File: config.mk
export PLATFORM = ihp-sg13g2
export DESIGN_NAME = fetch_stage
export DESIGN_NICKNAME = d
export VERILOG_FILES = /design/src/rtl/fetch_stage.sv
export SDC_FILE = /design/constraint.sdc
export NUM_CORES = 1
export LEC_CHECK = 0
export BUFFER_PORTS_ARGS = -buffer_cell sg13g2_buf_2
export CAP_MARGIN = 20
export CELL_PAD_IN_SITES_DETAIL_PLACEMENT = 1
export CELL_PAD_IN_SITES_GLOBAL_PLACEMENT = 1
export CORE_UTILIZATION = 41
export CTS_BUF_LIST = sg13g2_buf_2
export CTS_CLUSTER_DIAMETER = 100
export DETAILED_ROUTE_END_ITERATION = 10
export HOLD_SLACK_MARGIN = 0.02
export PLACE_DENSITY_LB_ADDON = 0.1
export SKIP_CTS_REPAIR_TIMING = 1
export SYNTH_ARGS = -nofsm -noshare
export SYNTH_HDL_FRONTEND = slang
export SYNTH_SLANG_ARGS = --single-unit
File: constraint.sdc
create_clock -name clk -period 1.5 [get_ports clk]
set_input_delay 0.3 -clock clk [delete_from_list [all_inputs] [get_ports clk]]
set_output_delay 0.3 -clock clk [all_outputs]
set_load 0.005 [all_outputs]
File: src/rtl/fetch_stage.sv
// fetch_stage: instruction fetch with single-outstanding imem handshake.
// Ports: clk/rst_n (sync, active-low); StallF/StallD/FlushD from hazard
//   unit; PCSrcE/PCTargetE redirect from execute; ImemReq/ImemAddr/
//   ImemReady request side; ImemRValid/ImemRData response side;
//   InstrD/PCD/PCPlus4D/ValidD IF/ID register.
// Option: define FETCH_PERF_CNT_EN to add FetchCount and DropCount.
module fetch_stage #(
    parameter logic [31:0] RESET_PC  = 32'h0000_0000,
    parameter logic [31:0] NOP_INSTR = 32'h0000_0013
) (
    input  logic        clk,
    input  logic        rst_n,
    input  logic        StallF,
    input  logic        StallD,
    input  logic        FlushD,
    input  logic        PCSrcE,
    input  logic [31:0] PCTargetE,
    output logic        ImemReq,
    output logic [31:0] ImemAddr,
    input  logic        ImemReady,
    input  logic        ImemRValid,
    input  logic [31:0] ImemRData,
    output logic [31:0] InstrD,
    output logic [31:0] PCD,
    output logic [31:0] PCPlus4D,
    output logic        ValidD
`ifdef FETCH_PERF_CNT_EN
    ,
    output logic [31:0] FetchCount,
    output logic [31:0] DropCount
`endif
);

    typedef enum logic [1:0] {
        REQ,
        WAIT,
        HOLD
    } state_t;

    state_t      state;
    logic [31:0] pcf;
    logic [31:0] pco;
    logic [31:0] hold_instr;
    logic        drop;

    logic [31:0] target;
    logic        accept;
    logic        rsp_drop;
    logic        rsp_keep;
    logic        hold_drop;
    logic        load;
    logic [31:0] load_instr;
    logic        unused_tgt;

    // Redirect targets are word aligned; the low bits are ignored.
    assign target     = {PCTargetE[31:2], 2'b00};
    assign unused_tgt = ^PCTargetE[1:0];

    assign ImemReq  = rst_n && (state == REQ) && !StallF && !PCSrcE;
    assign ImemAddr = pcf;
    assign accept   = ImemReq && ImemReady;

    // A response is stale if a redirect arrived while it was in flight,
    // including a redirect in the very cycle the response shows up.
    assign rsp_drop  = (state == WAIT) && ImemRValid && (drop || PCSrcE);
    assign rsp_keep  = (state == WAIT) && ImemRValid && !drop && !PCSrcE;
    assign hold_drop = (state == HOLD) && PCSrcE;

    assign load = (rsp_keep && !StallD)
                || ((state == HOLD) && !PCSrcE && !StallD);
    assign load_instr = (state == HOLD) ? hold_instr : ImemRData;

    always_ff @(posedge clk) begin
        if (!rst_n) begin
            state      <= REQ;
            pcf        <= {RESET_PC[31:2], 2'b00};
            pco        <= '0;
            hold_instr <= '0;
            drop       <= 1'b0;
            InstrD     <= NOP_INSTR;
            PCD        <= '0;
            PCPlus4D   <= '0;
            ValidD     <= 1'b0;
        end else begin
            unique case (state)
                REQ: begin
                    if (PCSrcE) begin
                        pcf <= target;
                    end else if (accept) begin
                        pco   <= pcf;
                        pcf   <= pcf + 32'd4;
                        state <= WAIT;
                    end
                end
                WAIT: begin
                    if (PCSrcE) begin
                        pcf <= target;
                    end
                    if (rsp_drop) begin
                        drop  <= 1'b0;
                        state <= REQ;
                    end else if (rsp_keep) begin
                        if (StallD) begin
                            hold_instr <= ImemRData;
                            state      <= HOLD;
                        end else begin
                            state <= REQ;
                        end
                    end else if (PCSrcE) begin
                        drop <= 1'b1;
                    end
                end
                HOLD: begin
                    if (PCSrcE) begin
                        pcf   <= target;
                        state <= REQ;
                    end else if (!StallD) begin
                        state <= REQ;
                    end
                end
                default: state <= REQ;
            endcase

            if (FlushD) begin
                InstrD   <= NOP_INSTR;
                PCD      <= '0;
                PCPlus4D <= '0;
                ValidD   <= 1'b0;
            end else if (StallD) begin
                ValidD <= ValidD;
            end else if (load) begin
                InstrD   <= load_instr;
                PCD      <= pco;
                PCPlus4D <= pco + 32'd4;
                ValidD   <= 1'b1;
            end else begin
                InstrD   <= NOP_INSTR;
                PCD      <= '0;
                PCPlus4D <= '0;
                ValidD   <= 1'b0;
            end
        end
    end

`ifdef FETCH_PERF_CNT_EN
    always_ff @(posedge clk) begin
        if (!rst_n) begin
            FetchCount <= '0;
            DropCount  <= '0;
        end else begin
            if (load && !FlushD) begin
                FetchCount <= FetchCount + 32'd1;
            end
            if (rsp_drop || hold_drop) begin
                DropCount <= DropCount + 32'd1;
            end
        end
    end
`endif

endmodule

==> results of run 1 <==
==> layout by cell type (no fill, tap or decap), drive strengths merged, types with 16 or more instances in the layout <==
cell,count
dlygate4sd3,39
buf,442
nor2,103
o21ai,68
tiehi,188
nand3,19
nor3,16
a21oi,90
inv,27
nand2b,41
a22oi,85
dfrbpq,188
mux2,29
nand4,17
nand2,139
==> Yosys cell counts <==
library cell	count
and3_1	5
nor3_1	16
buf_4	2
a221oi_1	11
buf_2	12
buf_8	3
xnor2_1	14
nor4_1	6
tiehi	1
nand3b_1	4
nor2_1	103
nor2b_1	4
nand2_1	139
o21ai_1	68
or2_1	10
xor2_1	15
a21oi_1	90
nand4_1	17
or3_1	2
a21o_1	4
mux2_1	29
tielo	1
and4_1	2
nand2b_1	41
dfrbpq_1	188
nand3_1	19
buf_1	87
inv_1	23
and2_1	14
or4_1	2
a22oi_1	85
nor4_2	2
==> layer usage <==
layer,up-vias,track usage (%),part of all wire (%)
Metal3,66,16.58,48
Metal5,-,0,0
Metal1,4600,-,-
Metal2,3839,22.11,52
Metal4,0,0,0.77
==> sequential cells by signal (all words and copies together), names as in the netlist <==
name / cells
ImemAddr: 30
InstrD: 32
PCD: 30
PCPlus4D: 30
ValidD: 1
drop: 1
hold_instr: 32
pco: 30
state: 2
==> critical path: stages (launching register included) <==
cell and delay, ns:
dfrbpq_2 0.22, buf_8 0.08, or3_1 0.16, buf_8 0.10, buf_16 0.07, nor3_2 0.06
buf_2 0.09
==> cell type report <==
class | count | area (sq um) | area share [%]
inverters | 23 | 125.2 | 0.5662
multi-input cells | 702 | 6762 | 30.58
clock buffers | 49 | 444.5 | 2.010
flip-flops and latches | 188 | 9215 | 41.68
tie cells | 194 | 1408 | 6.367
repair buffers | 432 | 4135 | 18.70
clock inverters | 4 | 21.77 | 0.09847
==> logic make-up (layout without fill, tap and decap cells) <==
family	Yosys count	count (layout)	share of synthesized area, %
AOI/OAI and AO/OA	258	258	15.19
buffers and inverters	127	508	5.714
and+or+nand+nor	386	386	18.89
DFF	188	188	54.51
muxes	29	29	3.115
other	2	194	0.08592
xor gates and xnor gates	29	29	2.492
==> worst min path at each step <==
stage / start / endpoint / slack [ns]
after floorplan: drop / drop / 0.26
after global placement: drop / drop / 0.27
after detailed placement: PCPlus4D[28] / PCPlus4D[28] / 0.28
after CTS: ImemRData[11] / hold_instr[11] / -0.0002
after global routing: PCSrcE / drop / 0.03
final: PCTargetE[16] / ImemAddr[16] / 0.07
==> metrics by stage <==
step                      utilization (%)  setup WS, ns
after CTS                           52.37       -0.1427
after global placement              51.19       0.02626
after global routing                54.49       -0.1395
after detailed placement            51.23       -0.1047
final                               54.49      -0.01600
after floorplan                         -       0.08091
==> report_power, final <==
part	internal, mW	switching, mW
sequential	6.77	0.0402
clock	0.658	1.21
combinational	0.274	0.356
total	7.70	1.61
==> impl_metrics.py, run 1 <==
metrics = {
    "floorplanning": {
        "dieArea_sq_um": 56650,
        "num_tap_cells": 0,
        "row_count": 53,
        "start_util_pct": 41.64,
        "die_w_microns": 238.0,
        "io_pins": 202,
        "die_y_microns": 238.0,
        "coreArea_sq_um": 40580,
    },
    "synthesis": {
        "ys_types": 32,
        "ys_ff_latch": 188,
        "syn_area_per_cell_sq_um": 16.58,
        "syn_inst": 1019,
        "synth_area_leader_cell": "dfrbpq_1",
        "ys_top_cells_by_area": "dfrbpq_1, nand2_1, a22oi_1, a21oi_1, nor2_1",
        "seq_area_frac_synth_pct": 54.51,
        "syn_area_sq_um": 16900,
        "yosys_warnings": 1,
        "synth_top_area_share_pct": 54.51,
    },
    "min_path": {
        "hold_path_class": "input port to register",
        "whs_path_depth": 3,
    },
    "place": {
        "port_buffers": 193,
        "hpwl_microns": 33160,
        "post_dp_cell_area_sq_um": 20790,
        "placedCellCount": 1486,
        "gp_congestion": 0.5546,
    },
    "routing": {
        "routed_wl_microns": 41800,
        "vias": 8505,
        "vias_per_cell": 5.342,
        "drc_errors": 0,
        "postRouteAntennaNets": 0,
        "wl_metal3_microns": 19870,
        "wl_per_cell_microns": 26.26,
        "firstDrtPassIters": 4,
        "drt-initial-drc-count": 393,
        "wl_metal4_microns": 320,
        "wl_metal2_microns": 21610,
    },
    "timing": {
        "fin_setup_tns_ns": -0.01600,
        "drv_fanout": 1,
        "slew_viol_final": 0,
        "worst_pin_slew_ns": 0.2846,
        "rsz0062_at_grt": "true",
        "fmax_ghz": 0.6596,
        "finalCritPeriodShare_pct": 101.1,
        "finalHoldViolations": 0,
        "final.min_clock_period_ns": 1.516,
        "clock_skew_ns": 0.02514,
        "finalSetupViolCount": 1,
        "hold-worst-slack_ns": 0.07348,
        "layout_setup_ws_ns": -0.01600,
        "maxSlewHeadroom_pct": 88.65,
    },
    "clocking": {
        "clock_latency_ns": 0.45,
        "htreeDepth": 5,
        "clock_path_buffers": 3,
        "cts.sinks": 188,
        "cts_tree": "built",
        "numCtsBuffers": 49,
        "clkTransAtPathRegs_ns": 0.09,
        "clock_tree.root_cell": "buf_2",
    },
    "setup_path": {
        "startpoint": "state[0]",
        "r2r_cells": 7,
        "reg2reg_to": "ImemAddr[21]",
        "crit_arrival_ns": 1.22,
        "end_kind": "output port",
        "rrSetupSlack_ns": 0.06,
        "reg2reg_from": "ImemAddr[12]",
        "cp.required_ns": 1.20,
        "worstSetupEndpoint": "ImemReq",
        "crit_type": "register to output port",
        "cp_max_fo": 8,
        "start_kind": "register",
    },
    "cells_and_area": {
        "final_cells": 1592,
        "area_delta_synth_final_pct": 30.86,
        "n_antenna_cell": 0,
        "drive_above_1_share_pct": 18.40,
        "design_area_sq_um": 22110,
        "final.fill_count": 2851,
        "fin_nets": 1662,
    },
    "pwr": {
        "max-vdd-ir-drop_mv": 12.51,
        "finalPower_mw": 9.307,
        "p_per_area_nw_per_um2": 420.9,
        "leakage_nw": 1101,
    },
    "grt": {
        "grt_pass1_wl_microns": 63720,
        "grt-ovfl-total": 0,
        "grt_max_degree": 17,
        "antenna_found_initial": 0,
        "grtUsageTotal_pct": 9.547,
        "grt_pass1_vias": 9224,
    },
    "outcome": {
        "status": "finished, violations left",
        "violations": "fanout limit, setup timing",
    },
    "job": {
        "maxCapViolations": 0,
    },
}
(Power assumes the default switching activity.)
==> run 2, diff against run 1 <==
--- a/config.mk
+++ b/config.mk
@@ -9,12 +9,12 @@
 export CAP_MARGIN = 20
 export CELL_PAD_IN_SITES_DETAIL_PLACEMENT = 1
 export CELL_PAD_IN_SITES_GLOBAL_PLACEMENT = 1
-export CORE_UTILIZATION = 41
-export CTS_BUF_LIST = sg13g2_buf_2
+export CORE_UTILIZATION = 40
 export CTS_CLUSTER_DIAMETER = 100
 export DETAILED_ROUTE_END_ITERATION = 10
 export HOLD_SLACK_MARGIN = 0.02
 export PLACE_DENSITY_LB_ADDON = 0.1
+export SETUP_SLACK_MARGIN = 0.5
 export SKIP_CTS_REPAIR_TIMING = 1
 export SYNTH_ARGS = -nofsm -noshare
 export SYNTH_HDL_FRONTEND = slang
==> impl_metrics.py, run 2 (synthesized netlist as in run 1, its figures left out) <==
metrics = {
    "outcome": {
        "status": "finished, violations left",
        "violations": "fanout limit",
    },
    "cells_and_area": {
        "reg_top3": "InstrD: 32 flops, hold_instr: 32 flops",
        "n_antenna_cell": 0,
        "final_common_cell": "buf_2",
        "seq_area_sq_um": 9232,
        "final.fill_count": 2817,
        "area_delta_synth_final_pct": 42.10,
        "fin_nets": 1676,
        "multi_input_area_sq_um": 7098,
        "drive_above_1_share_pct": 27.52,
        "final_cell_mix": "buf_2, tiehi, dfrbpq_1",
        "design_area_sq_um": 24010,
    },
    "place": {
        "gp_congestion": 0.5384,
        "port_buffers": 193,
        "pre_cts_ws_ns": 0.05551,
        "hpwl_microns": 33420,
        "post_dp_cell_area_sq_um": 21010,
    },
    "pwr": {
        "max-vdd-ir-drop_mv": 13.96,
        "p_comb_share_pct": 5.0,
        "finalPower_mw": 12.30,
        "clock_power_share_pct": 38.8,
        "power_frac_seq_pct": 56.1,
        "leakage_nw": 1110,
        "switching_share_pct": 16.38,
        "p_int_mw": 10.28,
        "p_per_area_nw_per_um2": 512.1,
        "switchingPower_mw": 2.014,
    },
    "floorplanning": {
        "io_pins": 202,
        "start_util_pct": 40.39,
        "row_count": 54,
        "coreArea_sq_um": 41840,
        "num_tap_cells": 0,
        "die_y_microns": 240.5,
        "dieArea_sq_um": 57850,
        "die_w_microns": 240.5,
    },
    "timing": {
        "finalHoldViolations": 0,
        "finalCritPeriodShare_pct": 93.83,
        "maxSlewHeadroom_pct": 88.81,
        "clock_skew_ns": 0.008979,
        "fmax_ghz": 0.7105,
        "final.min_clock_period_ns": 1.407,
        "worst_pin_slew_ns": 0.2806,
        "drv_fanout": 1,
        "layout_setup_ws_ns": 0.09252,
        "rsz0062_at_grt": "true",
        "slew_viol_final": 0,
        "finalSetupViolCount": 0,
    },
    "routing": {
        "postRouteAntennaNets": 0,
        "drc_errors": 0,
        "vias": 8679,
        "wl_metal3_microns": 20230,
        "vias_per_cell": 5.404,
        "wl_metal2_microns": 22560,
        "drt-initial-drc-count": 383,
        "firstDrtPassIters": 4,
        "wl_per_cell_microns": 26.87,
        "highest_layer": "Metal5",
        "wl_metal4_microns": 357,
        "routed_wl_microns": 43160,
    },
    "grt": {
        "grt_pass1_vias": 9278,
        "grt_max_degree": 17,
        "grtUsageTotal_pct": 9.615,
        "grt-ovfl-total": 0,
        "antenna_found_initial": 0,
        "grt_pass1_wl_microns": 64920,
    },
    "clocking": {
        "cts.sinks": 188,
        "htreeDepth": 5,
        "clock_tree.root_cell": "buf_8",
        "numCtsBuffers": 49,
        "clock_latency_ns": 0.37,
        "clock_path_buffers": 3,
        "clkTransAtPathRegs_ns": 0.03,
        "cts_tree": "built",
    },
    "setup_path": {
        "crit_type": "register to register",
        "crit_arrival_ns": 1.66,
        "cp_max_fo": 5,
        "cp.required_ns": 1.75,
        "start_kind": "register",
        "end_kind": "register",
    },
    "job": {
        "maxCapViolations": 0,
    },
    "min_path": {
        "hold_path_class": "input port to register",
    },
}
[run 2: cell count changes in the layout (fill, tap and decap cells not counted), moves of 7 or more]
cell,previous run,this run
buf_1,163,156
nor2_1,102,93
buf_8,11,65
dlygate4sd3_1,39,0
a21oi_1,89,80
nor2_2,1,10
dfrbpq_1,185,176
buf_16,1,25
nand2_2,0,45
a21oi_2,1,10
dfrbpq_2,3,12
buf_2,261,237
nand2_1,139,94
[run 2: power groups by stage]
stage	combinational, mW	sequential (mW)	clock (mW)
6_report	0.619	6.90	4.78
5_1_grt	0.691	6.90	5.08
4_1_cts	0.566	6.90	4.86
3_5_place_dp	0.563	6.96	0
3_3_place_gp	0.556	6.96	0
2_1_floorplan	0.374	6.95	0
[run 2: routing by layer]
| layer | GRT usage (%) | up-vias |
|---|---|---|
| Metal5 | 0 | - |
| Metal4 | 0 | 2 |
| Metal3 | 16.51 | 57 |
| Metal2 | 22.50 | 3973 |
| Metal1 | - | 4647 |
[run 2: final timing paths]
path | startpoint | end | slack, ns | cells after the start
hold reg to reg | PCPlus4D[8] | PCPlus4D[8] | 0.28 | 2
setup reg to reg | ImemAddr[4] | ImemAddr[21] | 0.09 | 7
setup / recovery | ImemAddr[4] | ImemAddr[21] | 0.09 | 7
hold / removal | ImemRData[9] | hold_instr[9] | 0.11 | 3
[run 2: metrics by stage]
stage               TNS (ns)  hold WS, ns  utilization [%]  instances
finish                     0       0.1106            57.39       1606
global route               0      0.08511            57.39       1606
CTS                 -0.09409      0.08716            53.86       1535
detailed placement         0       0.2777            50.21       1482
global placement           0       0.2716            50.21       1482
floorplan                  0       0.2593                -       1211
[run 2: area by class of cell]
cell class | count | share of cell area [%]
Sequential cell | 188 | 38.45
Multi-Input combinational cell | 702 | 29.56
Timing Repair Buffer | 446 | 19.24
Clock buffer | 49 | 6.264
Tie cell | 194 | 5.864
Inverter | 23 | 0.5365
Clock inverter | 4 | 0.09068
[run 2: worst max-delay path, stage by stage, from the launching register on]
cell and delay (ns):
dfrbpq_2 0.19, nand4_1 0.19, or4_2 0.31, buf_8 0.11
nor4_2 0.19, a21o_1 0.15, a22oi_1 0.06, nor2_1 0.08
==> run 3, diff against run 2 <==
--- a/config.mk
+++ b/config.mk
@@ -9,7 +9,7 @@
 export CAP_MARGIN = 20
 export CELL_PAD_IN_SITES_DETAIL_PLACEMENT = 1
 export CELL_PAD_IN_SITES_GLOBAL_PLACEMENT = 1
-export CORE_UTILIZATION = 40
+export CORE_UTILIZATION = 44
 export CTS_CLUSTER_DIAMETER = 100
 export DETAILED_ROUTE_END_ITERATION = 10
 export HOLD_SLACK_MARGIN = 0.02
==> constraint.sdc (replaced) <==
create_clock -name clk -period 1.6 [get_ports clk]
set_input_delay 0.32 -clock clk [delete_from_list [all_inputs] [get_ports clk]]
set_output_delay 0.32 -clock clk [all_outputs]
set_load 0.005 [all_outputs]
==> impl_metrics.py, run 3 (synthesized netlist as in run 1, its figures left out) <==
metrics = {
    "min_path": {
        "min-delay-start": "ImemRData[27]",
        "holdPathEnd": "hold_instr[27]",
        "whs_path_depth": 3,
        "hold_path_class": "input port to register",
    },
    "floorplanning": {
        "die_w_microns": 231.0,
        "start_util_pct": 44.87,
        "die_y_microns": 231.0,
        "num_tap_cells": 0,
        "coreArea_sq_um": 37660,
        "dieArea_sq_um": 53340,
        "io_pins": 202,
        "row_count": 51,
    },
    "pwr": {
        "max-vdd-ir-drop_mv": 9.092,
        "switchingPower_mw": 1.972,
        "p_comb_share_pct": 6.0,
        "leakage_nw": 791.2,
        "clock_power_share_pct": 38.5,
        "finalPower_mw": 11.70,
        "switching_share_pct": 16.86,
        "p_per_area_nw_per_um2": 455.7,
        "p_int_mw": 9.726,
        "power_frac_seq_pct": 55.5,
    },
    "timing": {
        "drv_fanout": 1,
        "fmax_ghz": 0.6950,
        "slew_viol_final": 0,
        "worst_pin_slew_ns": 0.2349,
        "final.min_clock_period_ns": 1.439,
        "finalHoldViolations": 0,
        "hold-worst-slack_ns": 0.1295,
        "rsz0062_at_grt": "true",
        "finalSetupViolCount": 0,
        "finalCritPeriodShare_pct": 89.92,
        "fin_setup_tns_ns": 0,
        "maxSlewHeadroom_pct": 90.63,
        "clock_skew_ns": 0.008226,
    },
    "routing": {
        "firstDrtPassIters": 4,
        "wl_metal3_microns": 21350,
        "drc_errors": 0,
        "wl_metal2_microns": 27250,
        "drt-initial-drc-count": 438,
        "vias_per_cell": 5.691,
        "vias": 9151,
        "postRouteAntennaNets": 0,
        "wl_per_cell_microns": 30.75,
        "routed_wl_microns": 49450,
        "wl_metal4_microns": 854,
    },
    "outcome": {
        "violations": "fanout limit",
        "status": "finished, violations left",
    },
    "setup_path": {
        "rrSetupSlack_ns": 0.16,
        "slowest_delay_ns": 0.20,
        "crit_top_cell": "nand4_1",
        "crit_slowest_cell": "dfrbpq_1",
        "cp_max_fo": 6,
        "crit_arrival_ns": 1.70,
        "start_kind": "register",
        "crit_type": "register to register",
        "reg2reg_from": "ImemAddr[21]",
        "reg2reg_to": "ImemAddr[29]",
        "cp.required_ns": 1.86,
        "r2r_cells": 8,
        "crit_chain": "nand4_1, buf_1, or4_1, nor4_2, buf_2, nand4_1, o21ai_1, a21o_1",
        "end_kind": "register",
    },
    "cells_and_area": {
        "n_antenna_cell": 0,
        "final_cells": 1608,
        "fin_nets": 1678,
        "reg_top3": "InstrD: 32 flops, hold_instr: 32 flops",
        "area_delta_synth_final_pct": 51.93,
        "final_common_cell": "buf_2",
        "final.fill_count": 2333,
        "drive_above_1_share_pct": 33.40,
        "fin_util_pct": 68.16,
        "final_cell_mix": "buf_2, tiehi, dfrbpq_1",
    },
    "place": {
        "gp_congestion": 0.5386,
        "placedCellCount": 1459,
        "port_buffers": 193,
        "hpwl_microns": 33370,
    },
    "grt": {
        "grt-ovfl-total": 0,
        "grt_pass1_vias": 9140,
        "antenna_found_initial": 0,
        "grt_max_degree": 17,
        "grt_pass1_wl_microns": 64410,
        "grtUsageTotal_pct": 10.30,
    },
    "clocking": {
        "cts_tree": "built",
        "clkTransAtPathRegs_ns": 0.03,
        "clock_tree.root_cell": "buf_8",
        "cts.sinks": 188,
        "clock_latency_ns": 0.37,
        "numCtsBuffers": 49,
        "clock_path_buffers": 3,
        "htreeDepth": 5,
    },
    "job": {
        "maxCapViolations": 0,
    },
}
run 3: cell types whose count changed in the layout (fill, tap and decap cells not counted), moves of 20 or more:
cell | previous run | this run
a21oi_1 | 80 | 50
a21oi_2 | 10 | 40
buf_1 | 156 | 128
buf_16 | 25 | 47
buf_2 | 237 | 209
buf_8 | 65 | 101
dfrbpq_1 | 176 | 156
dfrbpq_2 | 12 | 32
run 3: area by class of cell:
cell class / instances / area (sq um) / share of cell area, %
clock buffer: 49 / 1504 / 5.859
timing repair buffer: 448 / 6009 / 23.41
sequential: 188 / 9268 / 36.10
clock inverter: 4 / 21.77 / 0.08481
multi-input combinational: 702 / 7327 / 28.54
tie: 194 / 1408 / 5.484
inverter: 23 / 134.3 / 0.5230
run 3: per-stage QoR:
step	area [sq um]	setup slack, ns
5_1_grt	25670	0.09513
3_5_place_dp	20720	0.1243
2_1_floorplan	19070	0.1841
6_report	25670	0.1612
4_1_cts	22250	0.06268
3_3_place_gp	20720	0.1625
run 3: critical path: cells and delay by family (launching register included):
family	cells	cell delay, ns
simple gates	4	0.66
buf+inv	2	0.28
flops	1	0.20
compound gates	2	0.18
run 3: how the worst max path moves through the flow:
| stage | start | to | depth (start not counted) |
|---|---|---|---|
| after floorplan | pco[3] | PCPlus4D[27] | 8 |
| after global placement | rst_n | ImemAddr[7] | 9 |
| after detailed placement | pco[14] | PCPlus4D[28] | 6 |
| after CTS | state[0] | ImemReq | 4 |
| after global routing | pco[7] | PCPlus4D[18] | 9 |
| final | ImemAddr[21] | ImemAddr[29] | 8 |
run 3: layer usage:
metal	share of wire [%]	global-route usage [%]
Metal2	55	24.38
Metal5	0	0
Metal3	43	17.51
Metal4	1.7	0
run 3: power by group through the flow:
stage	clock network, mW	registers [mW]	logic (mW)
floorplan	0	6.51	0.342
global placement	0	6.52	0.502
detailed placement	0	6.53	0.511
CTS	4.52	6.47	0.514
global route	4.75	6.49	0.760
finish	4.51	6.49	0.700
